==> src/rtl/replacement_policy_arbiter.sv <==
// ---------------------------------------------------------------------------
// replacement_policy_arbiter
//
// Lets N_REQ cache requesters share one replacement-policy line controller.
// A round-robin arbiter picks one request and latches its line address and
// its type (hit or miss). For one cycle it sends enable plus a hit or miss
// strobe to the controller. It then waits for ctrl_done_i and returns one
// response to the winning requester: the victim line on a miss, or the
// echoed line on a hit. If the controller never answers, the response
// carries an error flag instead.
//
// FSM: IDLE -> ISSUE -> WAIT -> RESP -> IDLE. Every output is registered.
// Each output register is loaded from the next state, so the outputs change
// in the same cycle that the FSM enters the state that drives them.
//
// Ports
//   clock_i        clock
//   resetn_i       asynchronous reset, active low
//   req_i          per-requester request level, held until its ack
//   req_miss_i     per-requester type: 1 = miss, 0 = hit update
//   req_addr_i     per-requester line address, slice k = [k*BW +: BW]
//   ack_o          one-cycle pulse to the granted requester
//   resp_addr_o    victim line (miss) or echoed line (hit); holds until next RESP
//   resp_err_o     timeout flag; holds until next RESP
//   busy_o         FSM is not in IDLE
//   ctrl_enable_o  controller enable, high only in ISSUE
//   ctrl_addr_o    latched line address while a transaction is in flight
//   ctrl_hit_o     controller hit strobe, high only in ISSUE
//   ctrl_miss_o    controller miss strobe, high only in ISSUE
//   ctrl_done_i    controller ready / output valid
//   ctrl_addr_i    controller replacement pointer
// ---------------------------------------------------------------------------
module replacement_policy_arbiter #(
  parameter int N_REQ       = 2,
  parameter int N_LOCATIONS = 4,
  parameter int TIMEOUT     = 16,
  localparam int BW = (N_LOCATIONS > 1) ? $clog2(N_LOCATIONS) : 1
) (
  input  logic                  clock_i,
  input  logic                  resetn_i,
  input  logic [N_REQ-1:0]      req_i,
  input  logic [N_REQ-1:0]      req_miss_i,
  input  logic [N_REQ*BW-1:0]   req_addr_i,
  output logic [N_REQ-1:0]      ack_o,
  output logic [BW-1:0]         resp_addr_o,
  output logic                  resp_err_o,
  output logic                  busy_o,
  output logic                  ctrl_enable_o,
  output logic [BW-1:0]         ctrl_addr_o,
  output logic                  ctrl_hit_o,
  output logic                  ctrl_miss_o,
  input  logic                  ctrl_done_i,
  input  logic [BW-1:0]         ctrl_addr_i
);

  localparam int IW = $clog2(N_REQ);
  localparam int CW = $clog2(TIMEOUT + 1);

  typedef enum logic [1:0] {ST_IDLE, ST_ISSUE, ST_WAIT, ST_RESP} state_t;

  state_t           state_reg, state_next;
  logic [IW-1:0]    grant_reg, grant_next;
  logic [BW-1:0]    addr_reg, addr_next;
  logic             miss_reg, miss_next;
  logic [IW-1:0]    rr_ptr_reg, rr_ptr_next;
  logic [CW-1:0]    wait_cnt_reg, wait_cnt_inc;
  logic             wait_expired;

  logic [N_REQ-1:0] ack_reg, ack_next;
  logic [BW-1:0]    resp_addr_reg, resp_addr_next;
  logic             resp_err_reg, resp_err_next;
  logic             busy_reg, busy_next;
  logic             ctrl_enable_reg, ctrl_enable_next;
  logic [BW-1:0]    ctrl_addr_reg, ctrl_addr_next;
  logic             ctrl_hit_reg, ctrl_hit_next;
  logic             ctrl_miss_reg, ctrl_miss_next;

  logic [BW-1:0]    req_addr_arr [N_REQ];
  logic [N_REQ-1:0] grant_onehot;
  logic             grant_found;
  logic [IW-1:0]    grant_idx;
  logic [IW:0]      cand;

  // Split the flat address bus into slices, and decode the latched grant
  // into the one-hot ack pattern.
  generate
    for (genvar gi = 0; gi < N_REQ; gi++) begin : g_req
      assign req_addr_arr[gi] = req_addr_i[gi*BW +: BW];
      assign grant_onehot[gi] = (grant_reg == IW'(gi));
    end
  endgenerate

  // Round-robin search: start at rr_ptr_reg, move upward, and wrap at N_REQ.
  // The candidate index is one bit wider than IW, so the wrap subtraction
  // also works when N_REQ is not a power of two.
  always_comb begin
    grant_found = 1'b0;
    grant_idx   = '0;
    cand        = '0;
    for (int i = 0; i < N_REQ; i++) begin
      cand = {1'b0, rr_ptr_reg} + (IW+1)'(i);
      if (cand >= (IW+1)'(N_REQ)) begin
        cand = cand - (IW+1)'(N_REQ);
      end
      if (!grant_found && req_i[cand[IW-1:0]]) begin
        grant_found = 1'b1;
        grant_idx   = cand[IW-1:0];
      end
    end
  end

  assign rr_ptr_next  = (grant_idx == IW'(N_REQ - 1)) ? '0 : grant_idx + IW'(1);
  assign wait_cnt_inc = wait_cnt_reg + CW'(1);
  assign wait_expired = (wait_cnt_inc == CW'(TIMEOUT));

  // Request details are captured only at grant time. Later changes on the
  // requester inputs cannot affect a transaction that is already in flight.
  always_comb begin
    grant_next = grant_reg;
    addr_next  = addr_reg;
    miss_next  = miss_reg;
    if (state_reg == ST_IDLE && grant_found) begin
      grant_next = grant_idx;
      addr_next  = req_addr_arr[grant_idx];
      miss_next  = req_miss_i[grant_idx];
    end
  end

  // FSM state register
  always_ff @(posedge clock_i or negedge resetn_i) begin
    if (!resetn_i) begin
      state_reg <= ST_IDLE;
    end else begin
      state_reg <= state_next;
    end
  end

  // FSM next-state logic
  always_comb begin
    state_next = state_reg;
    case (state_reg)
      ST_IDLE:  if (grant_found) state_next = ST_ISSUE;
      ST_ISSUE: state_next = ST_WAIT;
      ST_WAIT:  if (ctrl_done_i || wait_expired) state_next = ST_RESP;
      ST_RESP:  state_next = ST_IDLE;
      default:  state_next = ST_IDLE;
    endcase
  end

  // FSM output logic. It is decoded from the next state so that the output
  // registers line up with the state that owns them.
  always_comb begin
    ctrl_enable_next = (state_next == ST_ISSUE);
    ctrl_hit_next    = (state_next == ST_ISSUE) && !miss_next;
    ctrl_miss_next   = (state_next == ST_ISSUE) && miss_next;
    ctrl_addr_next   = (state_next != ST_IDLE) ? addr_next : '0;
    busy_next        = (state_next != ST_IDLE);
    ack_next         = (state_next == ST_RESP) ? grant_onehot : '0;
    resp_addr_next   = resp_addr_reg;
    resp_err_next    = resp_err_reg;
    if (state_reg == ST_WAIT && state_next == ST_RESP) begin
      // If done and timeout happen in the same cycle, done wins.
      if (ctrl_done_i) begin
        resp_addr_next = miss_reg ? ctrl_addr_i : addr_reg;
        resp_err_next  = 1'b0;
      end else begin
        resp_addr_next = '0;
        resp_err_next  = 1'b1;
      end
    end
  end

  // Latched request, round-robin pointer and WAIT-cycle counter
  always_ff @(posedge clock_i or negedge resetn_i) begin
    if (!resetn_i) begin
      grant_reg    <= '0;
      addr_reg     <= '0;
      miss_reg     <= 1'b0;
      rr_ptr_reg   <= '0;
      wait_cnt_reg <= '0;
    end else begin
      grant_reg <= grant_next;
      addr_reg  <= addr_next;
      miss_reg  <= miss_next;
      if (state_reg == ST_IDLE && grant_found) begin
        rr_ptr_reg <= rr_ptr_next;
      end
      case (state_reg)
        ST_WAIT: wait_cnt_reg <= wait_cnt_inc;
        ST_RESP: wait_cnt_reg <= '0;
        default: wait_cnt_reg <= wait_cnt_reg;
      endcase
    end
  end

  // Output registers
  always_ff @(posedge clock_i or negedge resetn_i) begin
    if (!resetn_i) begin
      ack_reg         <= '0;
      resp_addr_reg   <= '0;
      resp_err_reg    <= 1'b0;
      busy_reg        <= 1'b0;
      ctrl_enable_reg <= 1'b0;
      ctrl_addr_reg   <= '0;
      ctrl_hit_reg    <= 1'b0;
      ctrl_miss_reg   <= 1'b0;
    end else begin
      ack_reg         <= ack_next;
      resp_addr_reg   <= resp_addr_next;
      resp_err_reg    <= resp_err_next;
      busy_reg        <= busy_next;
      ctrl_enable_reg <= ctrl_enable_next;
      ctrl_addr_reg   <= ctrl_addr_next;
      ctrl_hit_reg    <= ctrl_hit_next;
      ctrl_miss_reg   <= ctrl_miss_next;
    end
  end

  assign ack_o         = ack_reg;
  assign resp_addr_o   = resp_addr_reg;
  assign resp_err_o    = resp_err_reg;
  assign busy_o        = busy_reg;
  assign ctrl_enable_o = ctrl_enable_reg;
  assign ctrl_addr_o   = ctrl_addr_reg;
  assign ctrl_hit_o    = ctrl_hit_reg;
  assign ctrl_miss_o   = ctrl_miss_reg;

endmodule

==> config.mk <==
export PLATFORM = ihp-sg13g2
export DESIGN_NAME = replacement_policy_arbiter
export DESIGN_NICKNAME = d
export VERILOG_FILES = /design/src/rtl/replacement_policy_arbiter.sv
export SDC_FILE = /design/constraint.sdc
export NUM_CORES = 1
export LEC_CHECK = 0
export ABC_AREA = 1
export BUFFER_PORTS_ARGS = -buffer_cell sg13g2_buf_4
export CAP_MARGIN = 10
export CORE_MARGIN = 20
export CORE_UTILIZATION = 35
export CTS_CLUSTER_DIAMETER = 60
export CTS_CLUSTER_SIZE = 8
export DETAILED_ROUTE_END_ITERATION = 8
export GPL_TIMING_DRIVEN = 1
export MAX_ROUTING_LAYER = Metal4
export PLACE_DENSITY_LB_ADDON = 0.05
export SLEW_MARGIN = 20
export SYNTH_ARGS = -nofsm -noshare
export SYNTH_HDL_FRONTEND = slang
export SYNTH_SLANG_ARGS = --single-unit
==> constraint.sdc <==
create_clock -name clock_i -period 1.9 [get_ports clock_i]
set_clock_uncertainty 0.05 [all_clocks]
set_input_delay 0.285 -clock clock_i [delete_from_list [all_inputs] [get_ports clock_i]]
set_output_delay 0.285 -clock clock_i [all_outputs]
set_load 0.05 [all_outputs]
==> metrics.cfg, run 1 <==
[synthesis]
synth_common_cells=dfrbpq_1 (23), nand2_1 (21), inv_1 (16)
ys_ff_latch=23
synth_area_leader_cell=dfrbpq_1
synth_cells=104
syn-mean-instance-area_um2=17.24
synth_top_area_share_pct=62.86
synth_ff_type=dfrbpq_1
synth_nets=117
ys_seq_area_share_pct=62.86
ys.warnings.count=1
netlist_area_um2=1793
yosysMostFrequentCell=dfrbpq_1
synth_cell_types=15
ys_top_cells_by_area=dfrbpq_1 (63%), nand2_1 (8.5%), a21oi_1 (5.1%)

[global_routing]
grt_start_max_net_pins=9
grt_overflow=0
antenna_found_initial=0
grt_pass1_vias=764
track_usage_pct=5.097
grt_pass1_wl_mm=4.802

[sta]
fin_crit_ps=1057
fin_setup_tns_ps=0
finalCritPeriodShare_pct=55.62
drv_fanout=0
slew_headroom_pct=91.20
finalHoldViolCount=0
rsz0062_at_grt=false
fmax_mhz=946.3
drv_slew=0
tightestPinTransition_ps=220.6
setup_viol_count_final=0

[clock_tree]
clk_path_buf_depth=2
ctsHoldBuffers=0
clkLatencyLatePin_ps=190
clock-root-buffer=buf_4
cts_tree=built
cts_buffers=5
cts_setup_buffers=0
clock_sinks=23
cts_max_level=2
ctsResizeCount=0
clk_pin_slew_ps=40

[setup_path]
ff2ff_setup_slack_ps=840
end_kind=flop
crit_type=flop to flop
required_ps=1920
crit_path_start_kind=flop
cpMaxStageDelayCell=dfrbpq_1
cpLargestDelayFamily=buffers and inverters
cpPeakStageDelay_ps=250
path_cells=inv_1 -> o21ai_1 -> nor2_2 -> buf_1 -> inv_1 -> nand2_1 -> a21oi_1
cp_data_arrival_time_ps=1070
path_max_fanout=7
path_buf_inv=3
crit_path_frequent_cell=inv_1

[worst_hold_path]
hp-class=primary input to flop

[drt]
dr.pass1.iters=4
wl_per_cell_um=21.89
viasPerCell=5.412
wirelength_mm=2.977
wl_metal3_mm=1.265
drtIter0Drc=24
wl_metal2_mm=1.678
wl_metal4_um=33
ant_nets=0
via_count=736
remaining_drc_errors=0

[finish]
syn_to_final_growth_pct=23.28
nets=150
diodes=0
stdcell_area_um2=2210
drive_gt1_share_pct=25.00
largest_reg_flops=5

[power_and_ir_drop]
ir_drop_mv=6.325
power_switching_share_pct=28.24
finalPower_w=0.001624
pwr-share-clk_pct=12.2
internal_power_w=0.001165
net-switching-power_w=0.0004585
combPwrFrac_pct=28.0
cellLeakagePower_nw=174.7
powerDensity_nw_per_um2=734.6
seqPwrFrac_pct=59.8

[floorplan]
ioPinCount=24
dieWidth_um=111.6
n_tap_cell=0
die-height_um=111.6
fp.coreArea_um2=4834
dieArea_um2=12450
initial_core_util_pct=37.09
fp-row-count=18

[placed_design]
place.gp.congestion=0.6299
numPortBuffers=23
detailed_place.area_um2=2132
dp_hpwl_mm=2.395

[run_status]
status=completed

[flow_run]
drv_cap=0

-- routing by layer --
metal	track usage (%)	vias up	share of wire, %
Metal2	9.578	316	56
Metal4	0	0	1.1
Metal5	-	-	0
Metal3	5.556	6	42
Metal1	-	414	-
-- area by class of cell --
| class | instances | area [um2] |
|---|---|---|
| clock buffers | 5 | 72.58 |
| repair buffers | 27 | 362.9 |
| clock inverters | 1 | 5.443 |
| fillers | 301 | 2624 |
| inverters | 16 | 87.09 |
| flip-flops and latches | 23 | 1127 |
| multi-input cells | 64 | 555.2 |
-- through the flow --
step                setup slack [ps]  std cells  utilization (%)  hold WS (ps)
finish                         843.2        136            45.72         216.9
global route                   700.5        136            45.72         205.0
CTS                            831.3        136            45.72         211.5
detailed placement             773.1        130            44.11         234.2
global placement               815.0        130            44.11         233.8
floorplan                       1066        104                -         189.1
-- layout by cell type, fill, tap and decap left out --
| cell | netlist | routed |
|---|---|---|
| buf_4 | 0 | 28 |
| dfrbpq_1 | 23 | 23 |
| nand2_1 | 21 | 21 |
| inv_1 | 16 | 17 |
| a21oi_1 | 10 | 10 |
| o21ai_1 | 9 | 9 |
| nand3_1 | 8 | 8 |
| nor2_1 | 5 | 5 |
| nand2_2 | 4 | 4 |
| buf_1 | 0 | 4 |
| nor2_2 | 2 | 2 |
| xor2_1 | 1 | 1 |
| nand2b_1 | 1 | 1 |
| and2_1 | 1 | 1 |
| and3_1 | 1 | 1 |
| a22oi_1 | 1 | 1 |
-- kinds of logic (layout without fill, tap and decap cells) --
logic type / count (synthesis) / in the layout / synth area share [%]
and+or+nand+nor: 43 / 43 / 19.94
xor gates and xnor gates: 1 / 1 / 0.8097
buffers and inverters: 17 / 49 / 6.174
AOI/OAI and AO/OA: 20 / 20 / 10.22
DFF: 23 / 23 / 62.86
-- power groups by stage --
| stage | combinational [W] | sequential, W | clock, W |
|---|---|---|---|
| 5_1_grt | 0.000506 | 0.000984 | 0.000224 |
| 3_3_place_gp | 0.000457 | 0.000985 | 0 |
| 3_5_place_dp | 0.000457 | 0.000982 | 0 |
| 2_1_floorplan | 0.000212 | 0.00107 | 0 |
| 4_1_cts | 0.000463 | 0.000974 | 0.000205 |
| 6_report | 0.000455 | 0.000971 | 0.000198 |
-- path summary, 6_finish.rpt --
check | from | end | cells past startpoint
worst min-delay path | ctrl_done_i | resp_err_o | 2
max in group asynchronous | resetn_i | wait_cnt_reg[1] | 2
worst max-delay path | state_reg[1] | ctrl_addr_o[0] | 7
min in group asynchronous | resetn_i | ctrl_hit_o | 1
worst min register to register | grant_reg | ack_o[0] | 1
worst max register to register | state_reg[1] | ctrl_addr_o[0] | 7
Note: power is estimated with default switching activity, not from simulation.
==> inputs of run 2 (changes only) <==
==> constraint.sdc (replaced) <==
create_clock -name clock_i -period 1 [get_ports clock_i]
set_clock_uncertainty 0.05 [all_clocks]
set_input_delay 0.15 -clock clock_i [delete_from_list [all_inputs] [get_ports clock_i]]
set_output_delay 0.15 -clock clock_i [all_outputs]
set_load 0.05 [all_outputs]
==> run 2 against run 1 <==
Effect of this change: clock power increased by 91%; largest cell class unchanged; die area unchanged; flip-flop and latch count did not move.
==> metrics.cfg, run 2 (synthesis results as in run 1) <==
[global_routing]
grt_pass1_vias=805
grt_overflow=0
grt_pass1_wl_mm=4.924
track_usage_pct=5.120
grt_start_max_net_pins=9
antenna_found_initial=0

[floorplan]
initial_core_util_pct=37.09
dieArea_um2=12450
fp.coreArea_um2=4834
dieWidth_um=111.6
fp-row-count=18
ioPinCount=24
die-height_um=111.6
n_tap_cell=0

[finish]
drive_gt1_share_pct=25.17
final_common_cell=buf_4
syn_to_final_growth_pct=28.85
fillers=298
diodes=0
final_util_pct=47.79
largest_reg_flops=5
nets=161
most-common-layout-cells=buf_4 (28), dfrbpq_1 (22), nand2_1 (21)
final_cells=147

[setup_path]
path_max_fanout=5
crit_type=flop to flop
required_ps=1010
end_kind=flop
cp_data_arrival_time_ps=920
ff2ff_path_depth=6
r2r_start=state_reg[1]
ff2ff_setup_slack_ps=100
crit_path_start_kind=flop
r2r_end=ctrl_addr_o[1]

[drt]
remaining_drc_errors=0
wl_per_cell_um=20.99
viasPerCell=5.177
dr.pass1.iters=3
wirelength_mm=3.085
wl_metal3_mm=1.276
wl_metal2_mm=1.787
via_count=761
ant_nets=0
drtIter0Drc=26
wl_metal4_um=21

[sta]
fin_crit_ps=902.4
finalHoldViolCount=0
setup_viol_count_final=0
slew_headroom_pct=92.02
tightestPinTransition_ps=200.2
finalCritPeriodShare_pct=90.24
drv_fanout=0
drv_slew=0
fmax_mhz=1108

[clock_tree]
cts_buffers=5
cts_max_level=2
cts_tree=built
clk_pin_slew_ps=50
clock-root-buffer=buf_4
clk_path_buf_depth=2
ctsHoldBuffers=0
clock_sinks=23
clkLatencyLatePin_ps=190

[worst_hold_path]
hp-start=ctrl_done_i
worstHoldEndpoint=resp_err_o
hold_depth=2
hp-class=primary input to flop

[placed_design]
dp_hpwl_mm=2.458
numPortBuffers=23
dp_cells=132
place.gp.congestion=0.6345

[run_status]
status=completed

[power_and_ir_drop]
ir_drop_mv=17.91
cellLeakagePower_nw=170.3
powerDensity_nw_per_um2=1372

[flow_run]
drv_cap=0

==> run 2: cell types whose count changed in the layout (fill, tap and decap cells not counted), sizes merged <==
cell  delta
buf     +11
==> run 2: per-layer routing <==
metal	GRT usage, %	share of wire, %	up-vias
Metal5	-	0	-
Metal4	0	0.68	0
Metal3	5.672	41	2
Metal2	9.500	58	323
Metal1	-	-	436
==> run 2: final cells by class <==
| type | instances | area, um2 | share of cell area (%) |
|---|---|---|---|
| Timing Repair Buffer | 38 | 460.9 | 19.95 |
| Clock buffer | 5 | 72.58 | 3.142 |
| Sequential cell | 23 | 1129 | 48.86 |
| Inverter | 16 | 87.09 | 3.771 |
| Multi-Input combinational cell | 64 | 555.2 | 24.04 |
| Clock inverter | 1 | 5.443 | 0.2357 |
==> run 2: worst max path at each step <==
stage / from / end / slack (ps)
5_1_grt: state_reg[0] / resp_addr_o[1] / -8
3_5_place_dp: state_reg[1] / miss_reg / 50
3_3_place_gp: state_reg[1] / miss_reg / 80
4_1_cts: state_reg[1] / miss_reg / 20
6_report: state_reg[1] / ctrl_addr_o[1] / 100
2_1_floorplan: state_reg[1] / resp_addr_o[0] / 210
==> run 2: power by group <==
group          internal, W  switching (W)  total, W
clock             0.000187       0.000191  0.000379
sequential         0.00172       0.000121   0.00184
combinational     0.000374       0.000579  0.000953
total              0.00228       0.000891   0.00317
==> run 2: through the flow <==
stage	setup TNS, ps	setup WS (ps)	hold slack, ps	power [W]	instance area [um2]
2_1_floorplan	0	205.8	179.8	0.002439	1793
3_3_place_gp	0	83.39	234.5	0.002741	2148
3_5_place_dp	0	49.16	239.3	0.002748	2148
4_1_cts	0	21.57	79.45	0.003129	2226
5_1_grt	-8.196	-8.196	77.59	0.003341	2310
6_report	0	97.57	86.75	0.003169	2310
==> run 2: critical path, cell delays in order (launching register included) <==
cell,delay (ps)
dfrbpq_2,200
inv_1,60
o21ai_1,80
nor2_2,130
buf_1,100
nand2_1,70
a21oi_1,80
==> run 2: repair_timing <==
action / CTS / global route
hold endpoints to repair: 0 / 0
gates resized for setup: 0 / 3
endpoints found under the setup margin: 0 / 11
setup buffers: 0 / 9
==> inputs of run 3 (changes only) <==
--- a/config.mk
+++ b/config.mk
@@ -8,14 +8,17 @@
 export ABC_AREA = 1
 export BUFFER_PORTS_ARGS = -buffer_cell sg13g2_buf_4
 export CAP_MARGIN = 10
+export CELL_PAD_IN_SITES_DETAIL_PLACEMENT = 0
+export CELL_PAD_IN_SITES_GLOBAL_PLACEMENT = 2
 export CORE_MARGIN = 20
-export CORE_UTILIZATION = 35
+export CORE_UTILIZATION = 34
 export CTS_CLUSTER_DIAMETER = 60
 export CTS_CLUSTER_SIZE = 8
 export DETAILED_ROUTE_END_ITERATION = 8
 export GPL_TIMING_DRIVEN = 1
 export MAX_ROUTING_LAYER = Metal4
 export PLACE_DENSITY_LB_ADDON = 0.05
+export RECOVER_POWER = 100
 export SLEW_MARGIN = 20
 export SYNTH_ARGS = -nofsm -noshare
 export SYNTH_HDL_FRONTEND = slang
==> run 3 against run 2 <==
Effect of this change: clock-buffer cell count did not move; maximum frequency rose by 0.78%; critical endpoint unchanged; worst setup slack improved by 7.0 ps; critical path type unchanged; sequential power barely moved; sequential share of layout area rose by 2.8 points; utilization fell by 3.3 points; non-clock buffer count fell by 4; register-to-register slack barely moved; global-route usage rose by 0.25 points.
==> metrics.cfg, run 3 (synthesis results as in run 1) <==
[finish]
multi_input_area_um2=558.8
largest_reg_flops=5
final_cells=143
nets=157
most-common-layout-cells=dfrbpq_1 (23), buf_1 (22), nand2_1 (21)
register_area_um2=1127
drive_gt1_share_pct=16.78
fillers=316
syn_to_final_growth_pct=21.56
final_common_cell=dfrbpq_1
diodes=0

[sta]
tightestPinTransition_ps=228.9
setup_viol_count_final=0
slew_headroom_pct=90.87
setup_slack_ps=104.5
drv_fanout=0
fin_crit_ps=895.5
fmax_mhz=1117
finalCritPeriodShare_pct=89.55
drv_slew=0
finalHoldViolCount=0

[setup_path]
ff2ff_path_depth=6
r2r_start=state_reg[1]
end_kind=flop
path_max_fanout=4
crit_path_start_kind=flop
r2r_end=ctrl_addr_o[1]
ff2ff_setup_slack_ps=100
required_ps=1010
cp_data_arrival_time_ps=910
crit_type=flop to flop

[placed_design]
place.gp.congestion=0.6354
numPortBuffers=23
dp_cells=133
dp_hpwl_mm=2.494
place_ws_ps=104.4

[floorplan]
n_tap_cell=0
initial_core_util_pct=36.59
ioPinCount=24
die-height_um=112.6
dieWidth_um=112.6
fp-row-count=18
fp.coreArea_um2=4899
dieArea_um2=12680

[clock_tree]
cts_max_level=2
cts_buffers=5
clk_pin_slew_ps=50
clock_sinks=23
cts_tree=built
clkLatencyLatePin_ps=190
clock-root-buffer=buf_4
ctsHoldBuffers=0
clk_path_buf_depth=2

[drt]
dr.pass1.iters=2
remaining_drc_errors=0
wirelength_mm=3.156
viasPerCell=5.406
drtIter0Drc=20
wl_per_cell_um=22.07
via_count=773
ant_nets=0

[worst_hold_path]
worstHoldEndpoint=resp_err_o
hold_depth=2
hp-class=primary input to flop
hp-start=ctrl_done_i

[flow_run]
drv_cap=0

[power_and_ir_drop]
powerDensity_nw_per_um2=1395
ir_drop_mv=12.30
cellLeakagePower_nw=178.1

[global_routing]
grt_overflow=0
antenna_found_initial=0
track_usage_pct=5.373
grt_pass1_vias=858
grt_start_max_net_pins=9
grt_pass1_wl_mm=5.133

[run_status]
status=completed

## run 3: how the worst max path moves through the flow
stage                       from             end  slack, ps  depth (start not counted)
global placement    state_reg[1]       grant_reg        100                          6
floorplan           state_reg[1]  resp_addr_o[0]        210                          6
detailed placement  state_reg[1]      ctrl_hit_o        100                          5
global route        state_reg[0]  resp_addr_o[1]         -2                          7
finish              state_reg[1]  ctrl_addr_o[1]        100                          6
CTS                 state_reg[1]        miss_reg         80                          6
## run 3: critical path: stages (launching register included)
cell      delay, ps
dfrbpq_1        210
inv_1            70
o21ai_1          80
nor2_2          100
buf_1           100
nand2_1          70
a21oi_1          80
## run 3: layer usage
layer	track usage, %	vias up	wire length [um]
Metal4	0	0	17
Metal1	-	427	-
Metal3	7.040	2	1579
Metal2	8.511	344	1560
Metal5	-	-	0
## run 3: stage by stage
stage | power [W] | area (um2) | TNS (ps) | hold slack [ps] | util [%]
2_1_floorplan | 0.002439 | 1793 | 0 | 179.8 | -
3_3_place_gp | 0.002759 | 2156 | 0 | 229.7 | 44.00
3_5_place_dp | 0.002754 | 2156 | 0 | 232.4 | 44.00
4_1_cts | 0.003147 | 2234 | 0 | 72.60 | 45.59
5_1_grt | 0.003230 | 2179 | -1.867 | 76.81 | 44.48
6_report | 0.003040 | 2179 | 0 | 78.57 | 44.48
## run 3: final cells by class
type / count / share of cell area [%]
Clock inverter: 1 / 0.2498
Clock buffer: 5 / 3.331
Timing Repair Buffer: 34 / 15.07
Multi-Input combinational cell: 64 / 25.65
Inverter: 16 / 3.997
Sequential cell: 23 / 51.71
## run 3: what timing repair did
item / CTS / global route
endpoints found under the hold margin: 0 / 0
setup endpoints to repair: 0 / 7
resized for setup: 0 / 2
setup buffers: 0 / 4
## run 3: power breakdown
part           internal [W]  switching, W  total [W]
Sequential          0.00171      0.000107    0.00182
Clock              0.000187      0.000196   0.000383
Combinational      0.000259      0.000579   0.000839
Total               0.00216      0.000882    0.00304
